[src/rtl/heart_beat_counter_if.sv]
`default_nettype none
// ============================================================================
//  Module      : heart_beat_counter_if
//  Description : Signal bundle between the heartbeat counter and its user.
//                The master side drives enable, raw sensor pulse and the
//                window-expired level; the slave side (the counter) returns
//                beat strobe, count, bpm result and status.
//  Revision    : 1.0  initial release
// ============================================================================
interface heart_beat_counter_if #(
   parameter int CNT_W = 8,
   parameter int BPM_W = 9
);
   logic             en_cont;
   logic             pulse_in;
   logic             window_done;
   logic             beat;
   logic [CNT_W-1:0] beat_count;
   logic [BPM_W-1:0] bpm;
   logic             bpm_valid;
   logic             busy;
   logic             overflow;

   modport master (
      output en_cont,
      output pulse_in,
      output window_done,
      input  beat,
      input  beat_count,
      input  bpm,
      input  bpm_valid,
      input  busy,
      input  overflow
   );

   modport slave (
      input  en_cont,
      input  pulse_in,
      input  window_done,
      output beat,
      output beat_count,
      output bpm,
      output bpm_valid,
      output busy,
      output overflow
   );
endinterface
`default_nettype wire

[src/rtl/heart_beat_counter.sv]
`default_nettype none
// ============================================================================
//  Module      : heart_beat_counter
//  Description : Counts refractory-filtered heartbeat pulses during a
//                measurement window, then converts the count to beats per
//                minute with a serial subtract-and-count divider.
//                Raw pulse and window-done inputs are resynchronised here.
//  Revision    : 1.0  initial release
// ============================================================================
module heart_beat_counter #(
   parameter int CLK_HZ     = 50_000_000,
   parameter int WINDOW_S   = 40,
   parameter int REFRACT_MS = 250,
   parameter int CNT_W      = 8,
   parameter int BPM_W      = 9
) (
   input  logic                 clk,
   input  logic                 rst,
   heart_beat_counter_if.slave  bus
);

   // -------------------------------------------------------------------------
   // Constants
   // -------------------------------------------------------------------------
   localparam int c_REFRACT_CYC = CLK_HZ / 1000 * REFRACT_MS;
   // The counter only ever holds REFRACT_CYC-1 down to 0.
   localparam int c_REFR_W      = (c_REFRACT_CYC > 1) ? $clog2(c_REFRACT_CYC) : 1;
   // 60 < 2^6, so count*60 fits in CNT_W+6 bits.
   localparam int c_DIV_W       = CNT_W + 6;

   localparam logic [c_REFR_W-1:0] c_REFR_LOAD = c_REFR_W'(c_REFRACT_CYC - 1);
   localparam logic [c_DIV_W-1:0]  c_WINDOW    = c_DIV_W'(WINDOW_S);
   localparam logic [c_DIV_W-1:0]  c_SIXTY     = c_DIV_W'(60);
   localparam logic [CNT_W-1:0]    c_CNT_MAX   = '1;
   localparam logic [BPM_W-1:0]    c_BPM_MAX   = '1;

   typedef enum logic [1:0] {
      S_IDLE    = 2'd0,
      S_MEASURE = 2'd1,
      S_CALC    = 2'd2,
      S_DONE    = 2'd3
   } state_t;

   // -------------------------------------------------------------------------
   // Declarations
   // -------------------------------------------------------------------------
   state_t              r_state;
   state_t              w_state_next;

   logic                r_pulse_meta;
   logic                r_pulse_s;
   logic                r_pulse_d;
   logic                r_wdone_meta;
   logic                r_wdone_s;

   logic [c_REFR_W-1:0] r_refr;
   logic                r_beat;
   logic [CNT_W-1:0]    r_beat_count;
   logic                r_overflow;

   logic [c_DIV_W-1:0]  r_dividend;
   logic [BPM_W-1:0]    r_quot;
   logic [BPM_W-1:0]    r_bpm;

   logic                w_candidate;
   logic                w_refr_zero;
   logic                w_accept;
   logic                w_cnt_sat;
   logic [CNT_W-1:0]    w_count_next;
   logic [c_DIV_W-1:0]  w_div_load;
   logic                w_div_ge;
   logic                w_busy;
   logic                w_bpm_valid;

   // -------------------------------------------------------------------------
   // Two-flop synchronisers for the asynchronous inputs, plus a delayed copy
   // of the synchronised pulse for rising-edge detection.
   // -------------------------------------------------------------------------
   always_ff @(posedge clk) begin
      if (rst) begin
         r_pulse_meta <= 1'b0;
         r_pulse_s    <= 1'b0;
         r_pulse_d    <= 1'b0;
         r_wdone_meta <= 1'b0;
         r_wdone_s    <= 1'b0;
      end else begin
         r_pulse_meta <= bus.pulse_in;
         r_pulse_s    <= r_pulse_meta;
         r_pulse_d    <= r_pulse_s;
         r_wdone_meta <= bus.window_done;
         r_wdone_s    <= r_wdone_meta;
      end
   end

   // -------------------------------------------------------------------------
   // Beat qualification and next-count arithmetic
   // -------------------------------------------------------------------------
   assign w_candidate  = r_pulse_s & ~r_pulse_d;
   assign w_refr_zero  = (r_refr == '0);
   // Beats only count while measuring and still enabled; an abort cycle
   // must not register a beat.
   assign w_accept     = (r_state == S_MEASURE) && bus.en_cont && w_candidate && w_refr_zero;
   assign w_cnt_sat    = (r_beat_count == c_CNT_MAX);
   assign w_count_next = (w_accept && !w_cnt_sat) ? (r_beat_count + CNT_W'(1)) : r_beat_count;
   // Uses the next count so a beat accepted in the same cycle as window
   // expiry is part of the result.
   assign w_div_load   = c_DIV_W'(w_count_next) * c_SIXTY;
   assign w_div_ge     = (r_dividend >= c_WINDOW);

   // -------------------------------------------------------------------------
   // State register
   // -------------------------------------------------------------------------
   always_ff @(posedge clk) begin
      if (rst) begin
         r_state <= S_IDLE;
      end else begin
         r_state <= w_state_next;
      end
   end

   // -------------------------------------------------------------------------
   // Next-state and state-decoded status outputs
   // -------------------------------------------------------------------------
   always_comb begin
      w_state_next = r_state;
      w_busy       = 1'b0;
      w_bpm_valid  = 1'b0;
      case (r_state)
         S_IDLE: begin
            if (bus.en_cont) begin
               w_state_next = S_MEASURE;
            end
         end
         S_MEASURE: begin
            w_busy = 1'b1;
            if (!bus.en_cont) begin
               w_state_next = S_IDLE;
            end else if (r_wdone_s) begin
               w_state_next = S_CALC;
            end
         end
         S_CALC: begin
            w_busy = 1'b1;
            if (!bus.en_cont) begin
               w_state_next = S_IDLE;
            end else if (!w_div_ge) begin
               w_state_next = S_DONE;
            end
         end
         S_DONE: begin
            w_bpm_valid = 1'b1;
            if (!bus.en_cont) begin
               w_state_next = S_IDLE;
            end
         end
         default: begin
            w_state_next = S_IDLE;
         end
      endcase
   end

   // -------------------------------------------------------------------------
   // Beat strobe, saturating beat counter, overflow flag and refractory timer.
   // Everything is cleared on the way into IDLE so an aborted window leaves
   // no residue.
   // -------------------------------------------------------------------------
   always_ff @(posedge clk) begin
      if (rst) begin
         r_beat       <= 1'b0;
         r_beat_count <= '0;
         r_overflow   <= 1'b0;
         r_refr       <= '0;
      end else begin
         r_beat <= w_accept;
         if (w_state_next == S_IDLE) begin
            r_beat_count <= '0;
            r_overflow   <= 1'b0;
            r_refr       <= '0;
         end else begin
            r_beat_count <= w_count_next;
            if (w_accept && w_cnt_sat) begin
               r_overflow <= 1'b1;
            end
            if (w_accept) begin
               r_refr <= c_REFR_LOAD;
            end else if (!w_refr_zero) begin
               r_refr <= r_refr - c_REFR_W'(1);
            end
         end
      end
   end

   // -------------------------------------------------------------------------
   // Serial divider: dividend loaded on the MEASURE->CALC edge, one
   // subtraction of WINDOW_S per CALC cycle. bpm only updates when the
   // division completes, so an abort leaves the previous result intact.
   // -------------------------------------------------------------------------
   always_ff @(posedge clk) begin
      if (rst) begin
         r_dividend <= '0;
         r_quot     <= '0;
         r_bpm      <= '0;
      end else if ((r_state == S_MEASURE) && (w_state_next == S_CALC)) begin
         r_dividend <= w_div_load;
         r_quot     <= '0;
      end else if ((r_state == S_CALC) && bus.en_cont) begin
         if (w_div_ge) begin
            r_dividend <= r_dividend - c_WINDOW;
            if (r_quot != c_BPM_MAX) begin
               r_quot <= r_quot + BPM_W'(1);
            end
         end else begin
            r_bpm <= r_quot;
         end
      end
   end

   // -------------------------------------------------------------------------
   // Output drive
   // -------------------------------------------------------------------------
   assign bus.beat       = r_beat;
   assign bus.beat_count = r_beat_count;
   assign bus.overflow   = r_overflow;
   assign bus.bpm        = r_bpm;
   assign bus.bpm_valid  = w_bpm_valid;
   assign bus.busy       = w_busy;

endmodule
`default_nettype wire
[src/flat_wrapper.sv]
// flat-port wrapper written by rule: the top's interface ports become plain ports
module heart_beat_counter_flat 
#(
   parameter int CLK_HZ     = 50_000_000,
   parameter int WINDOW_S   = 40,
   parameter int REFRACT_MS = 250,
   parameter int CNT_W      = 8,
   parameter int BPM_W      = 9
)
  (clk, rst, bus_en_cont, bus_pulse_in, bus_window_done, bus_beat, bus_beat_count, bus_bpm, bus_bpm_valid, bus_busy, bus_overflow);
  heart_beat_counter_if #(.CNT_W(CNT_W), .BPM_W(BPM_W)) bus_i ();
  input  logic clk;
  input  logic rst;
  input wire logic [$bits(bus_i.en_cont)-1:0] bus_en_cont;
  input wire logic [$bits(bus_i.pulse_in)-1:0] bus_pulse_in;
  input wire logic [$bits(bus_i.window_done)-1:0] bus_window_done;
  output wire logic [$bits(bus_i.beat)-1:0] bus_beat;
  output wire logic [$bits(bus_i.beat_count)-1:0] bus_beat_count;
  output wire logic [$bits(bus_i.bpm)-1:0] bus_bpm;
  output wire logic [$bits(bus_i.bpm_valid)-1:0] bus_bpm_valid;
  output wire logic [$bits(bus_i.busy)-1:0] bus_busy;
  output wire logic [$bits(bus_i.overflow)-1:0] bus_overflow;
  assign bus_i.en_cont = bus_en_cont;
  assign bus_i.pulse_in = bus_pulse_in;
  assign bus_i.window_done = bus_window_done;
  assign bus_beat = bus_i.beat;
  assign bus_beat_count = bus_i.beat_count;
  assign bus_bpm = bus_i.bpm;
  assign bus_bpm_valid = bus_i.bpm_valid;
  assign bus_busy = bus_i.busy;
  assign bus_overflow = bus_i.overflow;
  heart_beat_counter #(.CLK_HZ(CLK_HZ), .WINDOW_S(WINDOW_S), .REFRACT_MS(REFRACT_MS), .CNT_W(CNT_W), .BPM_W(BPM_W)) u_core (.clk(clk), .rst(rst), .bus(bus_i));
endmodule
[config.mk]
export PLATFORM = ihp-sg13g2
export DESIGN_NAME = heart_beat_counter_flat
export DESIGN_NICKNAME = d
export VERILOG_FILES = /design/src/rtl/heart_beat_counter_if.sv /design/src/rtl/heart_beat_counter.sv /design/src/flat_wrapper.sv
export SDC_FILE = /design/constraint.sdc
export NUM_CORES = 1
export LEC_CHECK = 0
export ABC_AREA = 0
export BUFFER_PORTS_ARGS = -buffer_cell sg13g2_buf_2
export CAP_MARGIN = 20
export CORE_UTILIZATION = 50
export CTS_CLUSTER_DIAMETER = 60
export DETAILED_ROUTE_END_ITERATION = 10
export PLACE_DENSITY = 0.69
export SETUP_SLACK_MARGIN = 0.4
export SYNTH_ARGS = -nofsm -noshare
export SYNTH_HDL_FRONTEND = slang
export SYNTH_SLANG_ARGS = --single-unit
[constraint.sdc]
create_clock -name clk -period 6.55 [get_ports clk]
set_input_delay 1.6375 -clock clk [delete_from_list [all_inputs] [get_ports clk]]
set_output_delay 1.6375 -clock clk [all_outputs]
set_load 0.05 [all_outputs]
==> results_dict.tcl, run 1 <==
set metrics [dict create \
    drtIter0Drc 284 \
    cts_tree "built" \
    num_rows 35 \
    vias 4878 \
    hold_viol 0 \
    max_slew_margin 0.8314 \
    outcome "finished with violations" \
    post_cts_resized 0 \
    overflow 0 \
    dp_cells 763 \
    ctsRootBufferMaster "buf_4" \
    syn-mean-instance-area_sq_um 13.80 \
    core_area_sq_um 17970 \
    die_h_um 171.4 \
    cts_buffers 17 \
    use_metal4 0 \
    cts_sinks 70 \
    use_metal3 0.1276 \
    metal2_usage 0.2082 \
    die_w_um 171.4 \
    setup_viol 0 \
    synth.area.top_cells "dfrbpq_1 (37%), nor2_1 (8.2%), xnor2_1 (4.8%)" \
    start_util 0.5176 \
    mostFrequentLayoutCell "nor2_1" \
    skew_ns 0.005486 \
    final_cell_mix "nor2_1 (105), dfrbpq_1 (70), tiehi (70), nand2_1 (57), o21ai_1 (48)" \
    power.density_nw_per_um2 123.8 \
    dpl.hpwl_mm 13.47 \
    final_cell_count_no_fill 790 \
    fin_setup_tns_ns 0 \
    fin_crit_ns 3.567 \
    min_path_type "flop to flop" \
    arrival_ns 3.76 \
    syn2layout_area_growth_pct 11.16 \
    ys_ff_latch 70 \
    rsz0062_at_grt "false" \
    ys_types 38 \
    drv_fanout 1 \
    seq_area_frac_synth 0.3687 \
    grt_max_degree 17 \
    fmax_ghz 0.2804 \
    dieArea_sq_um 29380 \
    nWellTaps 0 \
    peakVddDrop_v 0.002790 \
    fin_util 0.5754 \
    syn_inst 674 \
    setup_ws_ns 2.983 \
    leakage_nw 508.7 \
    violations "max-fanout violations" \
    track_usage 0.08188 \
    clk_pin_slew_ns 0.03 \
    ctsHoldBuffers 0 \
    grt_pass1_wl_mm 28.41 \
    fillCellCount 1048 \
    pre_cts_ws_ns 2.638 \
    crit_path_start_kind "input port" \
    syn_area_sq_um 9302 \
    grt_most_used_layer "Metal2" \
    min_period_over_period 0.5445 \
    crit_type "input port to flop" \
    yosys.area.top_type "dfrbpq_1" \
    slew_violations 0 \
    max_cap_violations 0 \
    netlist.area_leader.share 0.3687 \
    cts_setup_buffers 0 \
    antenna_found_initial 0 \
    avgViaCountPerCell 6.175 \
    required_ns 6.74 \
    htreeDepth 4 \
    tightest_slew_ns 0.4228 \
    io_buffers 25 \
    cp_max_fo 7 \
    final_nets 787 \
    dr.pass1.iters 4 \
    yosys_warnings 1 \
    drc 0 \
    io_pins 26 \
    drive_gt1_frac 0.08101 \
    clock_path_buffers 2 \
    gp_congestion 0.5155 \
    first_global_vias 4796 \
    cp-end-kind "flop" \
    clk_latency_ns 0.33 \
    p_total_w 0.001280 \
    n_antenna_cell 0 \
    postRouteAntennaNets 0 \
    drt_wl_total_mm 17.27 \
    wire_per_inst_um 21.87 \
]
-- Yosys cell counts --
cell,count
nor2_1,105
dfrbpq_1,70
nand2_1,57
o21ai_1,48
a21oi_1,43
buf_1,33
xnor2_1,31
nand2b_1,25
nor3_1,25
nand3_1,24
a22oi_1,17
inv_1,17
nor2b_1,17
or2_1,15
and2_1,14
nor4_1,14
nand4_1,13
xor2_1,13
buf_2,12
a221oi_1,10
and4_1,9
nor4_2,8
a21o_1,7
nand3b_1,7
or4_1,7
nor3_2,5
or3_1,5
buf_4,4
and3_1,3
buf_8,3
mux2_1,3
nor2_2,3
a21oi_2,2
a21o_2,1
mux2_2,1
nand2_2,1
or3_2,1
tiehi,1
-- registers in the layout, indices dropped and copies added, names as in the netlist --
| name | flops |
|---|---|
| u_core.bus.beat | 1 |
| u_core.bus.beat_count | 8 |
| u_core.bus.bpm | 9 |
| u_core.bus.overflow | 1 |
| u_core.r_dividend | 11 |
| u_core.r_pulse_d | 1 |
| u_core.r_pulse_meta | 1 |
| u_core.r_pulse_s | 1 |
| u_core.r_quot | 9 |
| u_core.r_refr | 24 |
| u_core.r_state | 2 |
| u_core.r_wdone_meta | 1 |
| u_core.r_wdone_s | 1 |
-- worst max-delay path, stage by stage --
cell and delay (ns):
buf_2 0.07, nand2b_1 0.16, nor3_2 0.24, and4_1 0.31, nand3_1 0.21, xnor2_1 0.26, o21ai_1 0.18, and2_1 0.11
a221oi_1 0.25, and2_1 0.15, nor4_2 0.05, nor4_2 0.13
-- area by class of cell --
| class | count | area, sq um | area share |
|---|---|---|---|
| clock buffers | 17 | 391.9 | 0.03790 |
| clock inverters | 10 | 54.43 | 0.005264 |
| inverters | 17 | 92.53 | 0.008949 |
| multi-input cells | 534 | 5296 | 0.5122 |
| flip-flops and latches | 70 | 3429 | 0.3316 |
| tie cells | 70 | 508.0 | 0.04913 |
| repair buffers | 72 | 567.9 | 0.05492 |
-- power by group --
group	switching, W	internal (W)
Clock	0.000125	0.000188
Combinational	0.000178	0.000130
Sequential	0.0000204	0.000637
Total	0.000324	0.000955
-- cell families (layout without fill, tap and decap cells) --
kind of cell              count (synthesis)  after routing  synth area share
and+or+nand+nor                         358            358            0.3542
DFF                                      70             70            0.3687
other                                     1             70         0.0007802
xor gates and xnor gates                 44             44           0.06866
AOI/OAI and AO/OA                       128            128            0.1384
buffers and inverters                    69            116           0.06125
muxes                                     4              4          0.007997
-- metrics by stage --
stage / hold slack [ns] / area [sq um]
after detailed placement: 0.2622 / 9894
after CTS: 0.2706 / 10340
after global routing: 0.2786 / 10340
final: 0.2693 / 10340
after floorplan: 0.2464 / 9803
after global placement: 0.2576 / 9894
-- final timing paths --
kind / start / endpoint / slack [ns] / cells after the start
worst min register to register: u_core.r_wdone_meta$_SDFF_PP0_ / u_core.r_wdone_s$_SDFF_PP0_ / 0.27 / 1
worst min-delay path: u_core.r_wdone_meta$_SDFF_PP0_ / u_core.r_wdone_s$_SDFF_PP0_ / 0.27 / 1
worst max-delay path: bus_en_cont / u_core.r_dividend[9]$_SDFFE_PP0P_ / 2.98 / 12
worst max register to register: u_core.r_refr[10]$_SDFFE_PP0P_ / u_core.r_dividend[12]$_SDFFE_PP0P_ / 3.84 / 13
-- per-layer routing --
layer / vias to the layer above / wire, um
Metal5: - / 21
Metal4: 5 / 733
Metal3: 166 / 7416
Metal2: 2177 / 9102
Metal1: 2530 / -
No activity file was read; power rests on OpenSTA's default activity.
==> inputs of run 2 (changes only) <==
- ABC_AREA: 0 -> 1
- PLACE_DENSITY: 0.69 -> 0.73
- clock period: 6.55 -> 3 ns (I/O delays scaled with it)
==> run 2 against run 1 <==
- the run still ends with max-fanout violations unresolved
- clock power grew 120%
- wire length is 15% lower
- combinational power increased to 3.8 times the previous value
- clock skew grew 0.00059 ns
- sequential power rose by 130%
- register-to-register slack worse by 3.8 ns
- via count decreased by 13%
- worst setup slack lost 2.9 ns
- design area is 4.5% lower
- hold slack got worse by 0.0060 ns
- synthesized cell count is 18% lower
- critical path type is now flop to flop
- critical endpoint is now u_core.r_refr[12]$_SDFFE_PP0P_
- largest cell class unchanged
==> results_dict.tcl, run 2 <==
set metrics [dict create \
    cp_max_fo 3 \
    dpl_cell_area_sq_um 8548 \
    clock_path_buffers 2 \
    nWellTaps 0 \
    synth_comb_area_leader "simple AND/OR/NAND/NOR gates" \
    power.density_nw_per_um2 341.9 \
    antenna_found_initial 0 \
    min_period_over_period 0.9886 \
    synth_xor_area_frac 0.04620 \
    seq_area_frac_synth 0.4548 \
    core_area_sq_um 14810 \
    violations "max-fanout violations" \
    start_util 0.5093 \
    ys_types 30 \
    cts_sinks 70 \
    stdcell_area_sq_um 9870 \
    first_global_vias 3920 \
    vias 4256 \
    fin_crit_ns 2.966 \
    ctsRootBufferMaster "buf_4" \
    syn-mean-instance-area_sq_um 13.66 \
    die_h_um 157.8 \
    whs_ns 0.2634 \
    pwr-share-comb 0.348 \
    yosys_warnings 1 \
    die_w_um 157.8 \
    dpl.hpwl_mm 9.423 \
    syn_area_sq_um 7541 \
    fin_setup_tns_ns 0 \
    max_cap_violations 0 \
    cp.buffers_inverters 32 \
    outcome "finished with violations" \
    arrival_ns 3.17 \
    synth-main-ff-cell "dfrbpq_1" \
    num_rows 32 \
    cts_buffers 17 \
    hold_viol 0 \
    syn_inst 552 \
    dr.pass1.iters 4 \
    drc 0 \
    fmax_ghz 0.3372 \
    max_slew_margin 0.8641 \
    io_buffers 25 \
    min_path_type "flop to flop" \
    cp_top_family "buffers and inverters" \
    synth_compound_area_frac 0.1203 \
    leakage_nw 359.8 \
    grt_max_degree 17 \
    synth_common_cells "nand2_1 (78), inv_1 (75), dfrbpq_1 (70)" \
    synth-simple-area-share 0.3039 \
    p_sw_w 0.001012 \
    hp-start "u_core.r_pulse_meta$_SDFF_PP0_" \
    drive_gt1_frac 0.1800 \
    cp-end-kind "flop" \
    grt_pass1_wl_mm 21.68 \
    yosysMostFrequentCell "nand2_1" \
    switching_share 0.2999 \
    largest_reg_flops 24 \
    ctsHoldBuffers 0 \
    seqPwrFrac 0.448 \
    final_cell_mix "buf_1 (127), inv_1 (77), tiehi (70), nand2_1 (68), dfrbpq_1 (63)" \
    ys_ff_latch 70 \
    top_regs "u_core.r_refr: 24 flops, u_core.r_dividend: 11 flops" \
    setup_viol 0 \
    io_pins 26 \
    skew_ns 0.006074 \
    cts_tree "built" \
    yosys.area.top_type "dfrbpq_1" \
    required_ns 3.20 \
    wire_per_inst_um 18.27 \
    clk_latency_ns 0.34 \
    n_antenna_cell 0 \
    rsz0062_at_grt "true" \
    clk_pin_slew_ns 0.04 \
    synth_mux_area_frac 0 \
    dieArea_sq_um 24900 \
    htreeDepth 4 \
    netlist.area_leader.share 0.4548 \
    intPower_w 0.002363 \
    overflow 0 \
    regToRegStartpoint "u_core.r_refr[0]$_SDFFE_PP0P_" \
    slowest_delay_ns 0.20 \
    largest-register "u_core.r_refr" \
    gp_congestion 0.4632 \
    drv_fanout 1 \
    cp_common_cell "buf_1" \
    crit_type "flop to flop" \
    postRouteAntennaNets 0 \
    drtIter0Drc 236 \
    synth.area.top_cells "dfrbpq_1 (45%), nand2_1 (7.5%), a21oi_1 (7.2%)" \
    clkPwrFrac 0.204 \
    tightest_slew_ns 0.3408 \
    slew_violations 0 \
    mostFrequentLayoutCell "buf_1" \
    crit_path_start_kind "flop" \
    drt_wl_total_mm 14.62 \
    syn2layout_area_growth_pct 30.90 \
    track_usage 0.07412 \
    avgViaCountPerCell 5.320 \
    final_nets 797 \
    startpoint "u_core.r_refr[0]$_SDFFE_PP0P_" \
    critical-path-slowest-cell "dfrbpq_2" \
    peakVddDrop_v 0.009377 \
]
==> run 2: changes by cell type in the layout (fill, tap and decap cells not counted), sizes merged, moves of 20 or more <==
cell	delta
nor2	-34
nand2	+42
nor4	-20
inv	+63
o21ai	-20
buf	+92
==> run 2: logic make-up after synthesis <==
group	count (synthesis)
AND/OR/NAND/NOR	269
AO/OA/AOI/OAI	96
buffers and inverters	92
flip-flops	70
XOR/XNOR	24
other	1
==> run 2: per-layer routing <==
metal / wire length, um / up-vias / GRT usage / share of wire
Metal5: 4 / - / 0 / 0.00027
Metal4: 1001 / 2 / 0.002575 / 0.068
Metal3: 5700 / 132 / 0.1108 / 0.39
Metal2: 7909 / 1861 / 0.1926 / 0.54
Metal1: - / 2261 / - / -
==> run 2: worst reg2reg max path, delay by kind of cell (launching register included) <==
family | cells | stage delay (ns)
AOI/OAI and AO/OA | 1 | 0.06
and+or+nand+nor | 6 | 0.45
DFF | 1 | 0.20
buffers and inverters | 32 | 2.15
==> run 2: final timing paths <==
kind                               endpoint  cells past startpoint  slack, ns
max          u_core.r_refr[12]$_SDFFE_PP0P_                     39       0.03
min             u_core.r_pulse_s$_SDFF_PP0_                      1       0.26
max reg2reg  u_core.r_refr[12]$_SDFFE_PP0P_                     39       0.03
min reg2reg     u_core.r_pulse_s$_SDFF_PP0_                      1       0.26
==> run 2: layout make-up <==
type	instances	area, sq um
clock buffer	17	391.9
inverter	80	477.2
sequential	70	3442
tie	70	508.0
multi-input combinational	389	3710
timing repair buffer	164	1286
fill	756	4935
clock inverter	10	54.43
==> run 2: repair_timing <==
| item | 4_1_cts | 5_1_grt |
|---|---|---|
| pin swaps | 17 | 39 |
| resized for setup | 8 | 52 |
| setup buffers | 38 | 52 |
| setup endpoints to repair | 7 | 17 |
==> run 2: stage by stage <==
step | util | std cells | setup WS, ns | power, W
final | 0.6667 | 800 | 0.03426 | 0.003375
after floorplan | - | 621 | 0.1445 | 0.002028
after detailed placement | 0.5773 | 683 | -0.1564 | 0.002153
after global routing | 0.6667 | 800 | -0.1248 | 0.003553
after global placement | 0.5773 | 683 | -0.08941 | 0.002136
after CTS | 0.6277 | 748 | 0.2646 | 0.003023
==> run 2: power by group through the flow <==
stage               registers [W]  clock network (W)  logic [W]
global route              0.00152           0.000750    0.00128
CTS                       0.00150           0.000706   0.000821
finish                    0.00151           0.000689    0.00117
global placement          0.00150                  0   0.000631
floorplan                 0.00150                  0   0.000532
detailed placement        0.00151                  0   0.000643
==> inputs of run 3 (changes only) <==
- ABC_AREA: 1 -> default
- PLACE_DENSITY: 0.73 -> 0.72
- TNS_END_PERCENT: default -> 10
==> run 3 against run 2 <==
- the flow still finishes with violations (max-fanout violations)
- combinational power is 39% lower
- sequential cell count stayed put
- cell count is 0.25% lower
==> results_dict.tcl, run 3 (same netlist as run 1, synthesis figures left out) <==
set metrics [dict create \
    outcome "finished with violations" \
    violations "max-fanout violations" \
    cts_tree "built" \
    crit_path_start_kind "input port" \
    cp-end-kind "flop" \
    worstRegToRegCells 15 \
    ctsHoldBuffers 0 \
    gp_congestion 0.5642 \
    largest_reg_flops 24 \
    core_area_sq_um 17970 \
    vias 5001 \
    fmax_ghz 0.4002 \
    cp_max_fo 7 \
    overflow 0 \
    dpl.hpwl_mm 13.98 \
    drtIter0Drc 295 \
    num_rows 35 \
    hold_viol 0 \
    top_regs "u_core.r_refr: 24 flops, u_core.r_dividend: 11 flops" \
    antenna_found_initial 0 \
    n_antenna_cell 0 \
    reg2reg_slack_ns 0.56 \
    final_cell_mix "nor2_1 (103), dfrbpq_1 (70), tiehi (70), nand2_1 (56), buf_1 (49)" \
    max_cap_violations 0 \
    clk_pin_slew_ns 0.03 \
    io_pins 26 \
    p_total_w 0.002820 \
    fin_setup_tns_ns 0 \
    required_ns 3.19 \
    peakVddDrop_v 0.003710 \
    rsz0062_at_grt "false" \
    slew_violations 0 \
    fin_crit_ns 2.499 \
    first_global_vias 4986 \
    start_util 0.5176 \
    wire_per_inst_um 22.16 \
    power.density_nw_per_um2 270.3 \
    metal2_length_mm 8.907 \
    reg2reg_to "u_core.r_dividend[10]$_SDFFE_PP0P_" \
    syn2layout_area_growth_pct 12.15 \
    regToRegStartpoint "u_core.r_refr[10]$_SDFFE_PP0P_" \
    path_cells "buf_2 -> nand2b_1 -> nor3_2 -> nand4_1 -> buf_1 -> buf_1 -> nand3_1 -> nand3_1 -> a21oi_1 -> nor4_2 -> buf_2 -> or3_1 -> a21o_2 -> and4_1 -> nor4_2" \
    drive_gt1_frac 0.09398 \
    critical-path-slowest-cell "nand4_1" \
    drt_wl_total_mm 17.68 \
    dieArea_sq_um 29380 \
    leakage_nw 504.7 \
    hold_end "u_core.r_wdone_s$_SDFF_PP0_" \
    wl_metal4_mm 1.136 \
    hp-start "u_core.r_wdone_meta$_SDFF_PP0_" \
    tightest_slew_ns 0.4276 \
    mostFrequentLayoutCell "nor2_1" \
    fillCellCount 1039 \
    die_h_um 171.4 \
    cts_sinks 70 \
    ctsRootBufferMaster "buf_4" \
    die_w_um 171.4 \
    min_period_over_period 0.8329 \
    clk_latency_ns 0.33 \
    final_nets 795 \
    holdPathStages 1 \
    min_path_type "flop to flop" \
    clock_path_buffers 2 \
    largest-register "u_core.r_refr" \
    setup_viol 0 \
    max_slew_margin 0.8295 \
    grt_pass1_wl_mm 29.41 \
    cts_buffers 17 \
    nWellTaps 0 \
    routed-wl-metal3_mm 7.599 \
    drc 0 \
    dr.pass1.iters 4 \
    arrival_ns 2.69 \
    io_buffers 25 \
    skew_ns 0.005252 \
    avgViaCountPerCell 6.267 \
    postRouteAntennaNets 0 \
    crit_type "input port to flop" \
    slowest_delay_ns 0.27 \
    grt_max_degree 17 \
    drv_fanout 1 \
    track_usage 0.08423 \
    htreeDepth 4 \
]
==> run 3: cell count changes in the layout (fill, tap and decap cells not counted), moves of 11 or more <==
cell	previous run	this run
nor4_1	1	13
a22oi_1	2	17
nand2_2	32	2
inv_1	77	27
nor2_1	58	103
nand2b_1	7	25
buf_1	127	49
or2_1	0	15
o21ai_1	28	48
xnor2_1	20	31
nor2_2	16	5
nand2_1	68	56
==> run 3: area by class of cell <==
type	instances	area, sq um	share of cell area
Inverter	17	92.53	0.008870
Timing Repair Buffer	80	636.9	0.06104
Sequential cell	70	3429	0.3287
Multi-Input combinational cell	534	5320	0.5099
Clock inverter	10	54.43	0.005217
Tie cell	70	508.0	0.04870
Clock buffer	17	391.9	0.03757
==> run 3: report_power, final <==
group / switching [W] / internal (W)
Sequential: 0.0000448 / 0.00139
Combinational: 0.000410 / 0.000300
Clock: 0.000263 / 0.000411
==> run 3: layer usage <==
metal   share of wire  up-vias  global-route usage
Metal4          0.064        6            0.003882
Metal3           0.43      224              0.1304
Metal1              -     2551                   -
Metal2           0.50     2220              0.2115
Metal5         0.0021        -                   0
==> run 3: worst max-delay path by stage <==
| stage | start | endpoint | slack, ns | cells after the start |
|---|---|---|---|---|
| floorplan | bus_en_cont | u_core.r_dividend[10]$_SDFFE_PP0P_ | 0.48 | 12 |
| global placement | bus_en_cont | u_core.r_dividend[10]$_SDFFE_PP0P_ | 0.09 | 12 |
| detailed placement | bus_en_cont | u_core.r_dividend[10]$_SDFFE_PP0P_ | 0.09 | 12 |
| CTS | bus_en_cont | u_core.r_dividend[10]$_SDFFE_PP0P_ | 0.43 | 12 |
| global route | bus_en_cont | u_core.r_dividend[10]$_SDFFE_PP0P_ | 0.40 | 14 |
| finish | bus_en_cont | u_core.r_dividend[10]$_SDFFE_PP0P_ | 0.50 | 15 |
==> run 3: critical path, delay by kind of cell <==
| family | cells | cell delay, ns |
|---|---|---|
| AOI/OAI and AO/OA | 2 | 0.30 |
| buffers and inverters | 4 | 0.46 |
| and+or+nand+nor | 9 | 1.19 |
==> run 3: through the flow <==
stage	setup WS, ns	cells	util	cell area, sq um	hold WS [ns]
after global routing	0.4015	798	0.5805	10430	0.2683
after floorplan	0.4773	743	-	9803	0.2464
after CTS	0.4311	791	0.5760	10350	0.2575
final	0.5013	798	0.5805	10430	0.2572
after detailed placement	0.09499	764	0.5511	9905	0.2480
after global placement	0.08956	764	0.5511	9905	0.2575
==> run 3: what timing repair did <==
| action | in CTS | in global routing |
|---|---|---|
| endpoints found under the setup margin | 0 | 7 |
| setup buffers | 0 | 7 |
| resized for setup | 0 | 5 |
